===== src/rtl/mux2_arb_pkg.sv =====
// Shared types and constants for the two-input round-robin arbiter in front of the 2:1 data mux.
package mux2_arb_pkg;

    typedef logic sel_t;

    localparam sel_t SEL_IN0        = 1'b0;
    localparam sel_t SEL_IN1        = 1'b1;
    localparam sel_t RST_LAST_GRANT = SEL_IN1;

    // Round-robin successor: on contention the source that did not win last time goes next.
    function automatic sel_t rr_next(input sel_t last_grant);
        return sel_t'(~last_grant);
    endfunction

endpackage


===== src/rtl/mux2_arb_grant.sv =====
// Combinational grant decision for two requesters with round-robin tie-break and optional packet lock.
module mux2_arb_grant
    import mux2_arb_pkg::*;
(
    input  logic in0_valid,
    input  logic in1_valid,
    input  sel_t last_grant,
    input  logic lock,
    output sel_t grant,
    output logic any_valid
);

    // Pick a source; while a packet is open the previous winner keeps the mux.
    always_comb begin
        grant     = SEL_IN0;
        any_valid = 1'b0;
        if (lock) begin
            grant     = last_grant;
            any_valid = (last_grant == SEL_IN1) ? in1_valid : in0_valid;
        end else begin
            case ({in1_valid, in0_valid})
                2'b11: begin
                    grant     = rr_next(last_grant);
                    any_valid = 1'b1;
                end
                2'b01: begin
                    grant     = SEL_IN0;
                    any_valid = 1'b1;
                end
                2'b10: begin
                    grant     = SEL_IN1;
                    any_valid = 1'b1;
                end
                default: begin
                    grant     = SEL_IN0;
                    any_valid = 1'b0;
                end
            endcase
        end
    end

endmodule


===== src/rtl/mux2_rr_arbiter.sv =====
// Round-robin arbiter for two valid/ready streams feeding a registered one-entry output stage with select.
// Optional packet locking (in*_last / out_last) is enabled by defining MUX2_ARB_PKT_LOCK_EN.
module mux2_rr_arbiter
    import mux2_arb_pkg::*;
#(
    parameter int WIDTH = 8
) (
    input  logic             clk,
    input  logic             rst,
    input  logic             in0_valid,
    output logic             in0_ready,
    input  logic [WIDTH-1:0] in0_data,
    input  logic             in1_valid,
    output logic             in1_ready,
    input  logic [WIDTH-1:0] in1_data,
    output logic             out_valid,
    input  logic             out_ready,
    output logic [WIDTH-1:0] out_data,
`ifdef MUX2_ARB_PKT_LOCK_EN
    input  logic             in0_last,
    input  logic             in1_last,
    output logic             out_last,
`endif
    output logic             out_sel
);

    logic             out_valid_q, out_valid_d;
    logic [WIDTH-1:0] out_data_q,  out_data_d;
    sel_t             out_sel_q,   out_sel_d;
    sel_t             last_grant_q, last_grant_d;
    logic             load_s;
    logic             xfer_s;
    logic             lock_s;
    logic             any_valid_s;
    sel_t             grant_s;

`ifdef MUX2_ARB_PKT_LOCK_EN
    logic             out_last_q, out_last_d;
    logic             lock_q,     lock_d;
    logic             grant_last_s;

    assign lock_s       = lock_q;
    assign grant_last_s = (grant_s == SEL_IN1) ? in1_last : in0_last;
    assign out_last     = out_last_q;
`else
    assign lock_s = 1'b0;
`endif

    mux2_arb_grant u_grant (
        .in0_valid  (in0_valid),
        .in1_valid  (in1_valid),
        .last_grant (last_grant_q),
        .lock       (lock_s),
        .grant      (grant_s),
        .any_valid  (any_valid_s)
    );

    // The output stage can take a new beat when empty or being drained this cycle.
    assign load_s    = !out_valid_q || out_ready;
    assign xfer_s    = load_s && any_valid_s;
    assign in0_ready = load_s && in0_valid && (grant_s == SEL_IN0);
    assign in1_ready = load_s && in1_valid && (grant_s == SEL_IN1);

    assign out_valid = out_valid_q;
    assign out_data  = out_data_q;
    assign out_sel   = out_sel_q;

    // Next-state for the output register, round-robin pointer and packet lock.
    always_comb begin
        out_valid_d  = out_valid_q;
        out_data_d   = out_data_q;
        out_sel_d    = out_sel_q;
        last_grant_d = last_grant_q;
`ifdef MUX2_ARB_PKT_LOCK_EN
        out_last_d   = out_last_q;
        lock_d       = lock_q;
`endif
        if (xfer_s) begin
            out_valid_d  = 1'b1;
            out_data_d   = (grant_s == SEL_IN1) ? in1_data : in0_data;
            out_sel_d    = grant_s;
            last_grant_d = grant_s;
`ifdef MUX2_ARB_PKT_LOCK_EN
            out_last_d   = grant_last_s;
            lock_d       = !grant_last_s;
`endif
        end else if (load_s) begin
            out_valid_d = 1'b0;
        end else begin
            out_valid_d = out_valid_q;
        end
    end

    // State registers with synchronous reset; a reset drops any held beat.
    always_ff @(posedge clk) begin
        if (rst) begin
            out_valid_q  <= 1'b0;
            out_data_q   <= {WIDTH{1'b0}};
            out_sel_q    <= SEL_IN0;
            last_grant_q <= RST_LAST_GRANT;
`ifdef MUX2_ARB_PKT_LOCK_EN
            out_last_q   <= 1'b0;
            lock_q       <= 1'b0;
`endif
        end else begin
            out_valid_q  <= out_valid_d;
            out_data_q   <= out_data_d;
            out_sel_q    <= out_sel_d;
            last_grant_q <= last_grant_d;
`ifdef MUX2_ARB_PKT_LOCK_EN
            out_last_q   <= out_last_d;
            lock_q       <= lock_d;
`endif
        end
    end

endmodule


===== config.mk =====
export PLATFORM = ihp-sg13g2
export DESIGN_NAME = mux2_rr_arbiter
export DESIGN_NICKNAME = d
export VERILOG_FILES = /design/src/rtl/mux2_arb_pkg.sv /design/src/rtl/mux2_arb_grant.sv /design/src/rtl/mux2_rr_arbiter.sv
export SDC_FILE = /design/constraint.sdc
export NUM_CORES = 1
export LEC_CHECK = 0
export ABC_AREA = 1
export BUFFER_PORTS_ARGS = -buffer_cell sg13g2_buf_2
export CAP_MARGIN = 25
export CORE_AREA = 20 20 83 86
export DETAILED_ROUTE_END_ITERATION = 7
export DIE_AREA = 0 0 103 106
export PLACE_DENSITY = 0.55
export SYNTH_ARGS = -nofsm -noshare
export SYNTH_HDL_FRONTEND = slang
export SYNTH_SLANG_ARGS = --single-unit

===== constraint.sdc =====
create_clock -name clk -period 2.15 [get_ports clk]
set_input_delay 0.215 -clock clk [delete_from_list [all_inputs] [get_ports clk]]
set_output_delay 0.215 -clock clk [all_outputs]
set_load 0.05 [all_outputs]

==> results.md <==
* Yosys cell types at 16
* Pwr dens at 312 nW/µm²
* Largest family of logic cells by synthesized area: simple AND/OR/NAND/NOR gates
* Total grt overflow at 0
* Startpoint types: flip-flop
* Die Ht at 106 µm
* Int Pwr at 0.360 mW
* ANT nets after route at 0
* Synth top area cells: dfrbpq_1 48%, nand2_1 17%, o21ai_1 6.5%, nor2_1 5.2%, nor2b_1 4.8%
* Dpl cells at 126
* Synth area leader: dfrbpq_1
* Die width at 103 µm
* Most common cell on crit path: inv_1
* CP top delay family: buffers and inverters
* Final Core Density at 40.6%
* Starting DRT DRC Count at 24
* Starting density of the core at 29.8%
* Pin count of the biggest net entering global routing at 9
* Post-Synthesis Cells at 80
* Routed wire length per instance at 19.8 µm
* Final hold violations at 0
* CTS tree: built
* Postcts setup bufs at 0
* Top_reg_cell synth: dfrbpq_1
* Num tapcells at 0
* CTS resizes at 0
* Max-fanout violation count at 0
* Leakage power at 143 nW
* Sw Share at 24.6%
* Via count at 589
* WP data arrival at 780 ps
* Mapped Area at 1120 µm²
* Hold_sp: rst
* Worst stage delay on the critical path at 210 ps
* Number of buffers added on ports at 32
* Die Footprint at 10,900 µm²
* Status: finished, final reports clean
* Switching power at 0.118 mW
* Synth cell count leaders: 26 x nand2_1, 11 x dfrbpq_1, 8 x nor2_1, 8 x o21ai_1, 6 x nor2b_1
* Simple-gate share of the synthesized area at 36.8%
* XOR/XNOR Fraction of Synth Area at 0%
* First-pass GRT wire length at 3930 µm
* Layout Nets at 152
* Core ar. at 3770 µm²
* Sequential area share after synthesis at 47.9%
* Clock buffer count from CTS at 3
* F_max at 1.01 GHz
* Worst R2R Setup Slack at 1340 ps
* Final Instance Area at 1530 µm²
* Final non-filler cell total at 130
* Synth Register Bits at 11
* Fraction of synthesized area in multiplexers at 0%
* Final wirelength at 2570 µm
* Final Power at 0.478 mW
* Final period util at 46.1%
* Most common cell in the netlist: nand2_1
* Crit-path slowest cell: dfrbpq_1
* First-pass detailed-route iteration total at 4
* Crit path cell chain: inv_2, nor2_2, inv_1, nand2_1, inv_1, buf_2
* Comb pwr share at 21.8%
* Final setup viols at 0
* Worst skew pair latency at 170 ps
* Metal4 routed WL at 28 µm
* Hpwl dp at 2190 µm
* Unrepaired setup endpoints after global routing: no
* Hold WC Path Type: primary input to flip-flop
* Area share of the largest cell type after synthesis at 47.9%
* Via density per instance at 4.53
* Fin Clk Skew at 4.93 ps
* Worst r2r path cells at 5
* Io pins at 33
* Overall Global Routing Usage at 3.40%
* Vias in the first global route at 644
* Initial antenna violation count at 0
* Maximum vdd drop at 2.68 mV
* Slew HR at 92.6%
* GPL Wtd Cong at 0.500
* DR WL Metal3 at 1220 µm
* CP max FO at 3
* Min-Delay Endpoint: out_sel
* Fraction of layout cells with a size suffix above 1 at 35.4%
* Compound-Gate Fraction of Synth Area at 9.35%
* Worst path bufs/invs at 4
* Worst EP required at 1930 ps
* Max-Cap Viols at 0
* R2R Path Start: last_grant_q
* Max clock buf depth at 2
* Post-DP Area at 1500 µm²
* DRT Metal2 WL at 1320 µm
* CTS Hold Buffers Added at 0
* Tmin final at 990 ps
* Yosys warning count at 1
* Mean Syn Cell Area at 14.1 µm²
* DRC Markers at 0
* Clock root buffer: buf_2
* Crit. End Element: output port
* H-tree depth reported by CTS at 1
* Diode count at 0
* Cell row count at 16
* Clock slew at reported path FFs at 70 ps
* R2R Path End: out_data[0]
* Worst Setup Path Type: flip-flop to output port
* Clock network fraction of design power at 15.5%
* Max Slew Vio Count at 0
* # clock sinks at 11
* Worst slew pin tran at 186 ps
* Min-Delay Path Depth at 2
* Sequential share of power at 62.6%
* Final TNS setup at 0 ps
* Area growth, synth to finish at 36.3%
[placed cells by master, fill, tap and decap left out]
master,n
nor2b_2,2
inv_2,2
dfrbpq_1,11
a21oi_1,2
nand2_1,26
buf_1,5
nor2_1,8
buf_2,35
tiehi,11
and3_1,1
inv_1,5
nand2_2,3
a21oi_2,1
nand3_1,1
nor2b_1,6
nor2_2,3
o21ai_1,8
[state kept, by name (all words and copies together) (netlist names)]
signal	flops
last_grant_q	1
out_data	8
out_sel	1
out_valid	1
[cells by family after synthesis]
family          Yosys count
flops                    11
compound gates           11
other cells               1
buf+inv                   7
simple gates             50
[worst max-delay path by stage]
| stage | start | depth (start not counted) | slack, ps | endpoint |
|---|---|---|---|---|
| CTS | out_valid | 6 | 1140 | in1_ready |
| detailed placement | in1_valid | 7 | 1230 | out_data[0] |
| floorplan | out_valid | 5 | 1240 | in1_ready |
| global placement | in1_valid | 7 | 1230 | out_data[0] |
| finish | out_valid | 6 | 1160 | in1_ready |
| global route | out_valid | 6 | 1070 | in1_ready |
[power groups by stage]
stage	logic, mW	clock network [mW]	registers (mW)
6_report	0.104	0.0742	0.299
2_1_floorplan	0.0441	0	0.330
4_1_cts	0.106	0.0782	0.299
3_3_place_gp	0.105	0	0.304
3_5_place_dp	0.106	0	0.305
5_1_grt	0.114	0.0852	0.300
[through the flow]
stage	setup WS, ps	hold slack, ps
floorplan	1240	268
global placement	1230	285
detailed placement	1230	292
CTS	1140	168
global route	1070	159
finish	1160	173
[per-layer routing]
layer   global-route usage [%]  share of wire, %  vias up
Metal5                       0                 0        -
Metal4                       0               1.1        0
Metal3                    5.79                47        8
Metal2                    8.14                51      237
Metal1                       -                 -      344
[cell type report]
class                   instances  area (µm²)
fillers                       269        2240
clock inverters                 1        5.44
multi-input cells              61         519
tie cells                      11        79.8
clock buffers                   3        27.2
flip-flops and latches         11         539
inverters                       6        36.3
repair buffers                 37         327
No activity file was read; power rests on OpenSTA's default activity.
